===== config.mk =====
export PLATFORM = ihp-sg13g2
export DESIGN_NAME = generador_sincronia_vga
export DESIGN_NICKNAME = d
export VERILOG_FILES = /design/src/rtl/generador_sincronia_vga.sv
export SDC_FILE = /design/constraint.sdc
export NUM_CORES = 1
export LEC_CHECK = 0
export BUFFER_PORTS_ARGS = -buffer_cell sg13g2_buf_2
export CAP_MARGIN = 20
export CORE_MARGIN = 25
export CORE_UTILIZATION = 35
export DETAILED_ROUTE_END_ITERATION = 8
export SLEW_MARGIN = 20
export SYNTH_ARGS = -nofsm -noshare
export SYNTH_HDL_FRONTEND = slang
export SYNTH_SLANG_ARGS = --single-unit

===== constraint.sdc =====
create_clock -name clk -period 2.2 [get_ports clk]
set_input_delay 0.22 -clock clk [delete_from_list [all_inputs] [get_ports clk]]
set_output_delay 0.22 -clock clk [all_outputs]
set_load 0.02 [all_outputs]

===== src/rtl/generador_sincronia_vga.sv =====
// VGA timing generator: pixel-clock divider plus horizontal/vertical counters,
// with registered hsync, vsync, visible-area flag, coordinates and pulses.
`timescale 1ns/1ps
module generador_sincronia_vga #(
  parameter int   TICKS_POR_PIXEL = 2,
  parameter int   H_VISIBLE       = 640,
  parameter int   H_FRONT         = 16,
  parameter int   H_SYNC          = 96,
  parameter int   H_BACK          = 48,
  parameter int   V_VISIBLE       = 480,
  parameter int   V_FRONT         = 10,
  parameter int   V_SYNC          = 2,
  parameter int   V_BACK          = 33,
  parameter logic SYNC_POL        = 1'b0,
  parameter int   CNT_W           = 11
) (
  input  logic             clk,
  input  logic             reset,
  input  logic             enable,
  output logic             hsync,
  output logic             vsync,
  output logic             video_on,
  output logic [CNT_W-1:0] pixel_x,
  output logic [CNT_W-1:0] pixel_y,
  output logic             pixel_tick,
  output logic             fin_cuadro
);

  localparam int H_TOTAL = H_VISIBLE + H_FRONT + H_SYNC + H_BACK;
  localparam int V_TOTAL = V_VISIBLE + V_FRONT + V_SYNC + V_BACK;
  localparam int DIV_W   = (TICKS_POR_PIXEL > 1) ? $clog2(TICKS_POR_PIXEL) : 1;

  localparam logic [DIV_W-1:0] DIV_LAST     = DIV_W'(TICKS_POR_PIXEL - 1);
  localparam logic [CNT_W-1:0] H_LAST       = CNT_W'(H_TOTAL - 1);
  localparam logic [CNT_W-1:0] V_LAST       = CNT_W'(V_TOTAL - 1);
  localparam logic [CNT_W-1:0] H_VIS        = CNT_W'(H_VISIBLE);
  localparam logic [CNT_W-1:0] V_VIS        = CNT_W'(V_VISIBLE);
  localparam logic [CNT_W-1:0] H_SYNC_START = CNT_W'(H_VISIBLE + H_FRONT);
  localparam logic [CNT_W-1:0] H_SYNC_END   = CNT_W'(H_VISIBLE + H_FRONT + H_SYNC);
  localparam logic [CNT_W-1:0] V_SYNC_START = CNT_W'(V_VISIBLE + V_FRONT);
  localparam logic [CNT_W-1:0] V_SYNC_END   = CNT_W'(V_VISIBLE + V_FRONT + V_SYNC);
  localparam logic             SYNC_ON      = SYNC_POL;
  localparam logic             SYNC_OFF     = ~SYNC_POL;

  logic [DIV_W-1:0] r_div;
  logic [CNT_W-1:0] r_h_cnt;
  logic [CNT_W-1:0] r_v_cnt;

  logic             r_hsync;
  logic             r_vsync;
  logic             r_video_on;
  logic [CNT_W-1:0] r_pixel_x;
  logic [CNT_W-1:0] r_pixel_y;
  logic             r_pixel_tick;
  logic             r_fin_cuadro;

  logic             w_div_last;
  logic             w_h_last;
  logic             w_v_last;
  logic             w_hsync_act;
  logic             w_vsync_act;
  logic             w_visible;
  logic [DIV_W-1:0] w_div_next;
  logic [CNT_W-1:0] w_h_next;
  logic [CNT_W-1:0] w_v_next;

  assign w_div_last  = (r_div == DIV_LAST);
  assign w_h_last    = (r_h_cnt == H_LAST);
  assign w_v_last    = (r_v_cnt == V_LAST);
  assign w_hsync_act = (r_h_cnt >= H_SYNC_START) && (r_h_cnt < H_SYNC_END);
  assign w_vsync_act = (r_v_cnt >= V_SYNC_START) && (r_v_cnt < V_SYNC_END);
  assign w_visible   = (r_h_cnt < H_VIS) && (r_v_cnt < V_VIS);

  // NOTE: every signal written here gets a default first, so no latch can be inferred.
  always_comb begin
    w_div_next = r_div + 1'b1;
    w_h_next   = r_h_cnt;
    w_v_next   = r_v_cnt;
    if (w_div_last) begin
      w_div_next = '0;
      w_h_next   = r_h_cnt + 1'b1;
      if (w_h_last) begin
        w_h_next = '0;
        w_v_next = w_v_last ? '0 : r_v_cnt + 1'b1;
      end
    end
  end

  // NOTE: sequential state uses non-blocking assignments so all registers update together.
  always_ff @(posedge clk or posedge reset) begin
    if (reset) begin
      r_div   <= '0;
      r_h_cnt <= '0;
      r_v_cnt <= '0;
    end else if (enable) begin
      r_div   <= w_div_next;
      r_h_cnt <= w_h_next;
      r_v_cnt <= w_v_next;
    end
  end

  // Decoded outputs hold while stalled; only the pulses are forced low.
  always_ff @(posedge clk or posedge reset) begin
    if (reset) begin
      r_hsync      <= SYNC_OFF;
      r_vsync      <= SYNC_OFF;
      r_video_on   <= 1'b0;
      r_pixel_x    <= '0;
      r_pixel_y    <= '0;
      r_pixel_tick <= 1'b0;
      r_fin_cuadro <= 1'b0;
    end else begin
      r_pixel_tick <= enable && w_div_last;
      r_fin_cuadro <= enable && w_div_last && w_h_last && w_v_last;
      if (enable) begin
        r_hsync    <= w_hsync_act ? SYNC_ON : SYNC_OFF;
        r_vsync    <= w_vsync_act ? SYNC_ON : SYNC_OFF;
        r_video_on <= w_visible;
        r_pixel_x  <= r_h_cnt;
        r_pixel_y  <= r_v_cnt;
      end
    end
  end

  assign hsync      = r_hsync;
  assign vsync      = r_vsync;
  assign video_on   = r_video_on;
  assign pixel_x    = r_pixel_x;
  assign pixel_y    = r_pixel_y;
  assign pixel_tick = r_pixel_tick;
  assign fin_cuadro = r_fin_cuadro;

endmodule


==> results of run 1 <==
kinds of logic (layout without fill, tap and decap cells):
kind of cell | after synthesis | in the layout | share of synthesized area (%)
multiplexers | 24 | 24 | 11.2
buffers and inverters | 17 | 68 | 2.79
flip-flops | 50 | 50 | 62.7
AO/OA/AOI/OAI | 12 | 12 | 2.97
AND/OR/NAND/NOR | 56 | 56 | 14.4
XOR/XNOR | 16 | 16 | 5.95
metal layers:
| layer | part of all wire [%] | vias to the layer above | global-route usage [%] |
|---|---|---|---|
| Metal2 | 52 | 641 | 9.16 |
| Metal5 | 0 | - | 0 |
| Metal1 | - | 746 | - |
| Metal4 | 0.41 | 0 | 0 |
| Metal3 | 47 | 14 | 6.18 |
layout make-up:
type | instances | share of cell area [%]
clock buffers | 9 | 2.99
clock inverters | 6 | 0.746
inverters | 12 | 1.49
multi-input cells | 108 | 30.8
flip-flops and latches | 50 | 56.0
repair buffers | 41 | 8.00
placed cells by master (no fill, tap or decap), drive strengths merged, types with 8 or more instances in the layout:
cell type,netlist,final
nor2,9,9
xnor2,9,9
inv,12,18
dfrbpq,50,50
nor3,8,8
mux2,24,24
o21ai,8,8
nand2,10,10
buf,5,50
how the worst min path moves through the flow:
stage                      startpoint                 to  slack, ns  depth (start not counted)
floorplan           r_div$_DFFE_PP0P_  r_div$_DFFE_PP0P_       0.25                          1
global placement    r_div$_DFFE_PP0P_  r_div$_DFFE_PP0P_       0.26                          1
detailed placement  r_div$_DFFE_PP0P_  r_div$_DFFE_PP0P_       0.27                          1
CTS                            enable  hsync$_DFFE_PP1P_       0.20                          2
global route                   enable  hsync$_DFFE_PP1P_       0.20                          2
finish                         enable  hsync$_DFFE_PP1P_       0.21                          2
per-stage QoR:
stage | hold WS, ns | util (%) | worst slack (ns)
2_1_floorplan | 0.249 | - | 0.898
3_3_place_gp | 0.262 | 39.3 | 0.857
3_5_place_dp | 0.270 | 39.3 | 0.798
4_1_cts | 0.199 | 40.8 | 0.853
5_1_grt | 0.199 | 40.8 | 0.711
6_report | 0.205 | 40.8 | 0.870
state kept, by name, summed over array words and instances (netlist names):
| register | cells |
|---|---|
| vsync | 1 |
| fin_cuadro | 1 |
| video_on | 1 |
| pixel_y | 11 |
| pixel_x | 11 |
| r_v_cnt | 11 |
| hsync | 1 |
| r_div | 1 |
| pixel_tick | 1 |
| r_h_cnt | 11 |
report_power, final:
part | switching, mW | total [mW] | internal [mW]
clock | 0.199 | 0.358 | 0.159
sequential | 0.0731 | 1.46 | 1.39
combinational | 0.110 | 0.221 | 0.111
cells in the mapped netlist, drive strengths merged:
cell type,count
dfrbpq,50
inv,12
nand4,7
nor3,8
nand2,10
and4,1
xnor2,9
and2,5
and3,1
a21oi,2
o21ai,8
buf,5
or3,1
nand3,6
nor2,9
a21o,2
nand3b,1
mux2,24
xor2,7
nor4,7
==> impl_metrics.ini, run 1 <==
[clock_tree]
post_cts_resized = 0
cts_tree = done
cts_max_level = 3
clk_latency_ns = 0.24
ctsHoldBuffers = 0
cts.sinks = 50
cts_buffer_depth = 2
cts_setup_buffers = 0
root_buffer = buf_4
path_clk_slew_ns = 0.05
cts_buffers = 9

[route]
wl_mm = 6.17
drtPass1Iterations = 4
antenna_left = 0
drc_errors = 0
avgRoutedWirePerCell_um = 27.3
num_vias = 1401
first_iter_violations = 94
via_per_inst = 6.20
metal2Wirelength_mm = 3.23
wl_metal4_um = 25
metal3_length_mm = 2.91

[power]
power_leakage_nw = 415
powerDensity_mw_per_mm2 = 466
p_total_mw = 2.04
peakVddDrop_mv = 2.64

[sta]
maxSlewViolCount = 0
tightestPinTransition_ns = 0.394
finalCritPeriodShare_pct = 60.4
hold_viol_final = 0
rsz0062_at_grt = false
slew_headroom_pct = 84.3
fanout_violations = 0
max_freq_mhz = 752
fin_tns_setup_ns = 0
clock_skew_ns = 0.00599
setup_viol = 0
fin_crit_ns = 1.33

[critical_path]
cp_max_fo = 8
crit_chain = nand4_1 -> nor3_2 -> nand2_2 -> buf_1 -> nor4_2 -> a21o_1
cp-start-kind = flip-flop
reg2reg_slack_ns = 0.87
endpoint = r_v_cnt[9]$_DFFE_PP0P_
critPathMaxStageDelay_ns = 0.25
critPathCaptureType = flip-flop
critPathLaunch = r_h_cnt[0]$_DFFE_PP0P_
cp_data_required_time_ns = 2.33
r2r.worst_path.cells = 6
cp.buffers_inverters = 1
reg2reg_from = r_h_cnt[0]$_DFFE_PP0P_
slowest_stage = dfrbpq_1
path_class = reg2reg
crit_arrival_ns = 1.46
cp_top_family = simple AND/OR/NAND/NOR gates
timing.rr.end = r_v_cnt[9]$_DFFE_PP0P_
path_depth = 6

[floorplan]
rows = 27
initial_utilization_pct = 36.4
dieArea_mm2 = 0.0242
num_tap_cells = 0
die_h_um = 156
io_pins = 30
die_w_um = 156
coreArea_mm2 = 0.0107

[finish]
n_fill_cell = 659
final_cell_area_mm2 = 0.00438
fin_nets = 225
drive_above_1_share_pct = 20.4
diodes = 0
multi_input_area_mm2 = 0.00135
instances_no_fill = 226
seq_area_mm2 = 0.00245
area_growth_pct = 12.0

[outcome]
outcome = finished clean

[global_route]
grt_antenna_before_repair = 0
grt_remaining_overflow = 0
grtUsageTotal_pct = 3.75
grt_max_degree = 9
grt_pass1_vias = 1440
grt_pass1_wl_mm = 9.81

[yosys]
synthCells = 175
netlist_area_mm2 = 0.00391
yosys_warnings = 1
yosys.area.top_type = dfrbpq_1
ys_seq_elements = 50
ys_top_cells_by_area = dfrbpq_1, mux2_1, xnor2_1, xor2_1, nand4_1
synth_nets = 178
synth_top_area_share_pct = 62.7
avgSynthCellArea_um2 = 22.3
ys_types = 26
seq_area_frac_synth_pct = 62.7

[placed_design]
dp_hpwl_mm = 4.49
port_buffers = 29
place_area_mm2 = 0.00421
dp_cells = 211
place.gp.congestion = 0.477

[min_path]
hp-class = in2reg

[job]
drv_cap = 0
No activity file was read; power rests on OpenSTA's default activity.
==> run 2, diff against run 1 <==
==> constraint.sdc (replaced) <==
create_clock -name clk -period 1.4 [get_ports clk]
set_input_delay 0.14 -clock clk [delete_from_list [all_inputs] [get_ports clk]]
set_output_delay 0.14 -clock clk [all_outputs]
set_load 0.02 [all_outputs]
==> run 2 against run 1 <==
Net effect:
- cell area rose by 1.5%
- cell count rose by 4.0%
- register-to-register slack got worse by 0.74 ns
- clock power rose by 56%
- combinational power rose by 71%
- clock-buffer cell count did not move
- via count rose by 0.21%
- routed wire length rose by 1.6%
- clock skew fell by 0.0017 ns
- critical path depth did not move
- critical path type unchanged
- critical endpoint unchanged
==> impl_metrics.ini, run 2 (synthesis gave the netlist of run 1 again) <==
[outcome]
outcome = finished clean

[sta]
clock_skew_ns = 0.00425
setup_viol = 0
fin_tns_setup_ns = 0
fin_crit_ns = 1.27
max_freq_mhz = 785
hold_viol_final = 0
slew_headroom_pct = 87.9
tightestPinTransition_ns = 0.302
rsz0062_at_grt = false
maxSlewViolCount = 0
finalCritPeriodShare_pct = 90.9
fanout_violations = 0

[global_route]
grt_max_degree = 9
grt-busiest-layer = Metal2
grtUsageTotal_pct = 3.81
grt_use_metal3_pct = 6.15
metal2_usage_pct = 9.44
gr-usage-metal4_pct = 0
grt_antenna_before_repair = 0
grt_pass1_vias = 1533
grt_pass1_wl_mm = 10.1
grt_remaining_overflow = 0

[clock_tree]
ctsHoldBuffers = 0
cts_max_level = 3
clk_latency_ns = 0.23
cts.sinks = 50
cts_buffers = 9
root_buffer = buf_4
cts_buffer_depth = 2
cts_tree = done
post_cts_resized = 0
cts_setup_buffers = 0
path_clk_slew_ns = 0.05

[floorplan]
dieArea_mm2 = 0.0242
die_w_um = 156
num_tap_cells = 0
coreArea_mm2 = 0.0107
rows = 27
die_h_um = 156
io_pins = 30
initial_utilization_pct = 36.4

[critical_path]
critPathMaxStageDelay_ns = 0.24
r2r.worst_path.cells = 6
timing.rr.end = r_v_cnt[9]$_DFFE_PP0P_
cp_top_family = simple AND/OR/NAND/NOR gates
crit_chain = nand4_1 -> nor3_2 -> nand2_2 -> buf_2 -> nor4_2 -> a21o_1
slowest_stage = dfrbpq_1
critPathCaptureType = flip-flop
cp-start-kind = flip-flop
cp.buffers_inverters = 1
cp_max_fo = 8
reg2reg_from = r_h_cnt[1]$_DFFE_PP0P_
reg2reg_slack_ns = 0.13
crit_arrival_ns = 1.39
path_class = reg2reg
cp_data_required_time_ns = 1.52

[job]
drv_cap = 0

[route]
wl_mm = 6.27
antenna_left = 0
via_per_inst = 5.97
avgRoutedWirePerCell_um = 26.7
first_iter_violations = 52
drtPass1Iterations = 4
drc_errors = 0
num_vias = 1404

[min_path]
min_from = enable
min_path_cells = 2
hold_end = hsync$_DFFE_PP1P_
hp-class = in2reg

[finish]
post-route-util_pct = 41.4
n_fill_cell = 650
final_common_cell = dfrbpq_1
drive_above_1_share_pct = 20.0
diodes = 0
layout_common_cells = dfrbpq_1, buf_2, mux2_1
area_growth_pct = 13.7
fin_nets = 234
instances_no_fill = 235

[placed_design]
port_buffers = 29
dp_cells = 220
place.gp.congestion = 0.480
dp_hpwl_mm = 4.75

[power]
powerDensity_mw_per_mm2 = 723
peakVddDrop_mv = 8.27
power_leakage_nw = 412
[run 2: worst max path at each step]
stage,start,end,slack (ns),cells after the start
after floorplan,reset,fin_cuadro$_DFF_PP0_,0.18,1
after global placement,r_v_cnt[3]$_DFFE_PP0P_,r_v_cnt[6]$_DFFE_PP0P_,0.18,5
after detailed placement,r_h_cnt[1]$_DFFE_PP0P_,r_v_cnt[9]$_DFFE_PP0P_,0.12,6
after CTS,r_h_cnt[1]$_DFFE_PP0P_,r_v_cnt[9]$_DFFE_PP0P_,0.12,6
after global routing,r_h_cnt[0]$_DFFE_PP0P_,r_v_cnt[9]$_DFFE_PP0P_,0.004,6
final,r_h_cnt[1]$_DFFE_PP0P_,r_v_cnt[9]$_DFFE_PP0P_,0.13,6
[run 2: layout make-up]
type	count	area (um2)	share of cell area, %
multi-input combinational	108	1350	30.3
clock buffer	9	131	2.94
clock inverter	6	32.7	0.735
inverter	12	65.3	1.47
timing repair buffer	50	417	9.39
sequential	50	2450	55.1
[run 2: power by group]
part           total [mW]  internal, mW  switching (mW)
sequential           2.28          2.18          0.0934
clock               0.558         0.250           0.308
combinational       0.377         0.184           0.193
total                3.21          2.62           0.594
[run 2: routing by layer]
| layer | vias up | part of all wire, % | wire [um] |
|---|---|---|---|
| Metal4 | 2 | 2.0 | 128 |
| Metal3 | 27 | 46 | 2880 |
| Metal2 | 615 | 52 | 3260 |
| Metal5 | - | 0.016 | 1 |
| Metal1 | 760 | - | - |
[run 2: per-stage QoR]
step / hold slack, ns / total power [mW] / setup WS [ns] / instance area, um2
after floorplan: 0.249 / 2.53 / 0.178 / 3910
after global placement: 0.264 / 2.68 / 0.176 / 4280
after detailed placement: 0.270 / 2.69 / 0.125 / 4280
after CTS: 0.0995 / 3.25 / 0.117 / 4440
after global routing: 0.106 / 3.34 / 0.00396 / 4440
final: 0.109 / 3.21 / 0.127 / 4440
[run 2: worst reg2reg max path, delay by kind of cell (launching register included)]
kind / cells / stage delay, ns
DFF: 1 / 0.24
buffers and inverters: 1 / 0.15
and+or+nand+nor: 4 / 0.67
AOI/OAI and AO/OA: 1 / 0.10
==> run 3, diff against run 2 <==
--- a/config.mk
+++ b/config.mk
@@ -5,11 +5,12 @@
 export SDC_FILE = /design/constraint.sdc
 export NUM_CORES = 1
 export LEC_CHECK = 0
-export BUFFER_PORTS_ARGS = -buffer_cell sg13g2_buf_2
+export ABC_AREA = 1
 export CAP_MARGIN = 20
 export CORE_MARGIN = 25
 export CORE_UTILIZATION = 35
 export DETAILED_ROUTE_END_ITERATION = 8
+export DONT_BUFFER_PORTS = 1
 export SLEW_MARGIN = 20
 export SYNTH_ARGS = -nofsm -noshare
 export SYNTH_HDL_FRONTEND = slang
==> run 3 against run 2 <==
Net effect:
- non-clock buffer count shrank 37
- total power shrank 2.7%
- core utilization shrank 3.1 points
- fmax grew 12%
- die area grew 4.0%
- critical path depth grew 1
- clock-buffer cell count is the same
- critical endpoint is now r_v_cnt[10]$_DFFE_PP0P_
- largest power group unchanged
- highest routed layer is now Metal4
==> impl_metrics.ini, run 3 <==
[outcome]
outcome = finished clean

[sta]
hold_viol_final = 0
fanout_violations = 0
maxSlewViolCount = 0
setup_viol = 0
slew_headroom_pct = 87.0
setup_ws_ns = 0.262
tightestPinTransition_ns = 0.326
clock_skew_ns = 0.00540
finalCritPeriodShare_pct = 81.3
hold_slack_ns = 0.0228
max_freq_mhz = 878
fin_tns_setup_ns = 0
rsz0062_at_grt = false
fin_crit_ns = 1.14

[clock_tree]
cts_buffers = 9
cts.sinks = 50
root_buffer = buf_4
clk_latency_ns = 0.24
cts_tree = done
path_clk_slew_ns = 0.05
post_cts_resized = 0
cts_max_level = 3
cts_buffer_depth = 2

[global_route]
grt_pass1_vias = 1739
grtUsageTotal_pct = 4.17
grt_max_degree = 29
grt_pass1_wl_mm = 11.8
grt_remaining_overflow = 0
grt_antenna_before_repair = 0

[floorplan]
initial_utilization_pct = 36.2
die_h_um = 159
die_w_um = 159
num_tap_cells = 0
dieArea_mm2 = 0.0252
rows = 28
io_pins = 30
coreArea_mm2 = 0.0114

[finish]
final_cell_area_mm2 = 0.00438
fin_nets = 266
drive_above_1_share_pct = 7.87
post-route-util_pct = 38.3
n_fill_cell = 718
area_growth_pct = 6.01
final_common_cell = dfrbpq_1
diodes = 0
instances_no_fill = 267
layout_common_cells = dfrbpq_1, nand2_1, inv_1

[yosys]
synth_top_area_share_pct = 59.2
synth.most_common_cell = dfrbpq_1
yosys-top-cells-count = dfrbpq_1, nand2_1, nor2_1, inv_1, a21oi_1
synth-compound-area-share_pct = 5.92
avgSynthCellArea_um2 = 16.9
ys.flop_type = dfrbpq_1
yosys.area.top_type = dfrbpq_1
seq_area_frac_synth_pct = 59.2
yosys_warnings = 1
synth_comb_area_leader = simple AND/OR/NAND/NOR gates
ys_top_cells_by_area = dfrbpq_1, nand2_1, nor2_1, a21oi_1, nand3_1
ys_types = 21
synthMuxAreaShare_pct = 2.19
yosys.area_share.xor_xnor_pct = 3.86
netlist_area_mm2 = 0.00414
ys_seq_elements = 50
synth-simple-area-share_pct = 23.5
synthCells = 244
synth_nets = 247

[route]
via_per_inst = 6.34
wl_mm = 7.39
num_vias = 1694
drc_errors = 0
first_iter_violations = 108
drtPass1Iterations = 4
avgRoutedWirePerCell_um = 27.7
antenna_left = 0

[job]
drv_cap = 0

[placed_design]
place_ws_ns = 0.283
place.gp.congestion = 0.473
place_area_mm2 = 0.00415
port_buffers = 0
dp_hpwl_mm = 5.21
dp_cells = 247

[critical_path]
crit_arrival_ns = 1.26
cp_data_required_time_ns = 1.52
slowest_stage = dfrbpq_1
cp_max_fo = 6
crit_chain = nand3_1 -> nor2_1 -> nand2_1 -> inv_1 -> nand3_1 -> nand2_1 -> nand2_1
cp-start-kind = flip-flop
critPathMaxStageDelay_ns = 0.25
worst_path_most_repeated_cell = nand2_1
critPathCaptureType = flip-flop
path_class = reg2reg

[power]
power_leakage_nw = 457
powerDensity_mw_per_mm2 = 713
p_total_mw = 3.12
peakVddDrop_mv = 10.3

[min_path]
hp-class = in2reg
run 3: routing by layer:
layer	global-route usage (%)	wire, um	vias to the layer above
Metal4	0.0176	261	0
Metal3	6.02	3200	48
Metal5	0	0	-
Metal1	-	-	876
Metal2	11.2	3930	770
run 3: worst paths after layout:
path	start	to	slack, ns	cells after the start
setup / recovery	r_v_cnt[2]$_DFFE_PP0P_	r_v_cnt[10]$_DFFE_PP0P_	0.26	7
hold / removal	enable	pixel_y[1]$_DFFE_PP0P_	0.02	2
setup reg to reg	r_v_cnt[2]$_DFFE_PP0P_	r_v_cnt[10]$_DFFE_PP0P_	0.26	7
hold reg to reg	r_div$_DFFE_PP0P_	r_div$_DFFE_PP0P_	0.28	1
max in group asynchronous	reset	pixel_y[2]$_DFFE_PP0P_	0.82	3
min in group asynchronous	reset	r_h_cnt[9]$_DFFE_PP0P_	0.20	1
run 3: worst max-delay path: cells and delay by family, from the launching register on:
family,cells,cell delay [ns]
AND/OR/NAND/NOR,6,0.71
flip-flops,1,0.25
buffers and inverters,1,0.07
run 3: final cells by class:
class	instances	area [um2]	share of cell area, %
inverters	30	167	3.81
flip-flops and latches	50	2450	55.9
clock inverters	6	32.7	0.745
multi-input cells	159	1470	33.4
clock buffers	9	131	2.98
repair buffers	13	138	3.15
run 3: what timing repair did:
action | 4_1_cts | 5_1_grt
hold buffers | 3 | 1
setup buffers | 0 | 0
hold endpoints to repair | 11 | 1
run 3: cells by family after synthesis:
kind of cell	count (synthesis)
mux	5
compound gates	27
xor+xnor	11
buf+inv	35
flops	50
simple gates	116
run 3: where the power goes:
part	total [mW]	switching [mW]	internal, mW
registers	2.33	0.168	2.16
clock network	0.562	0.312	0.250
logic	0.234	0.126	0.107
total	3.12	0.606	2.52
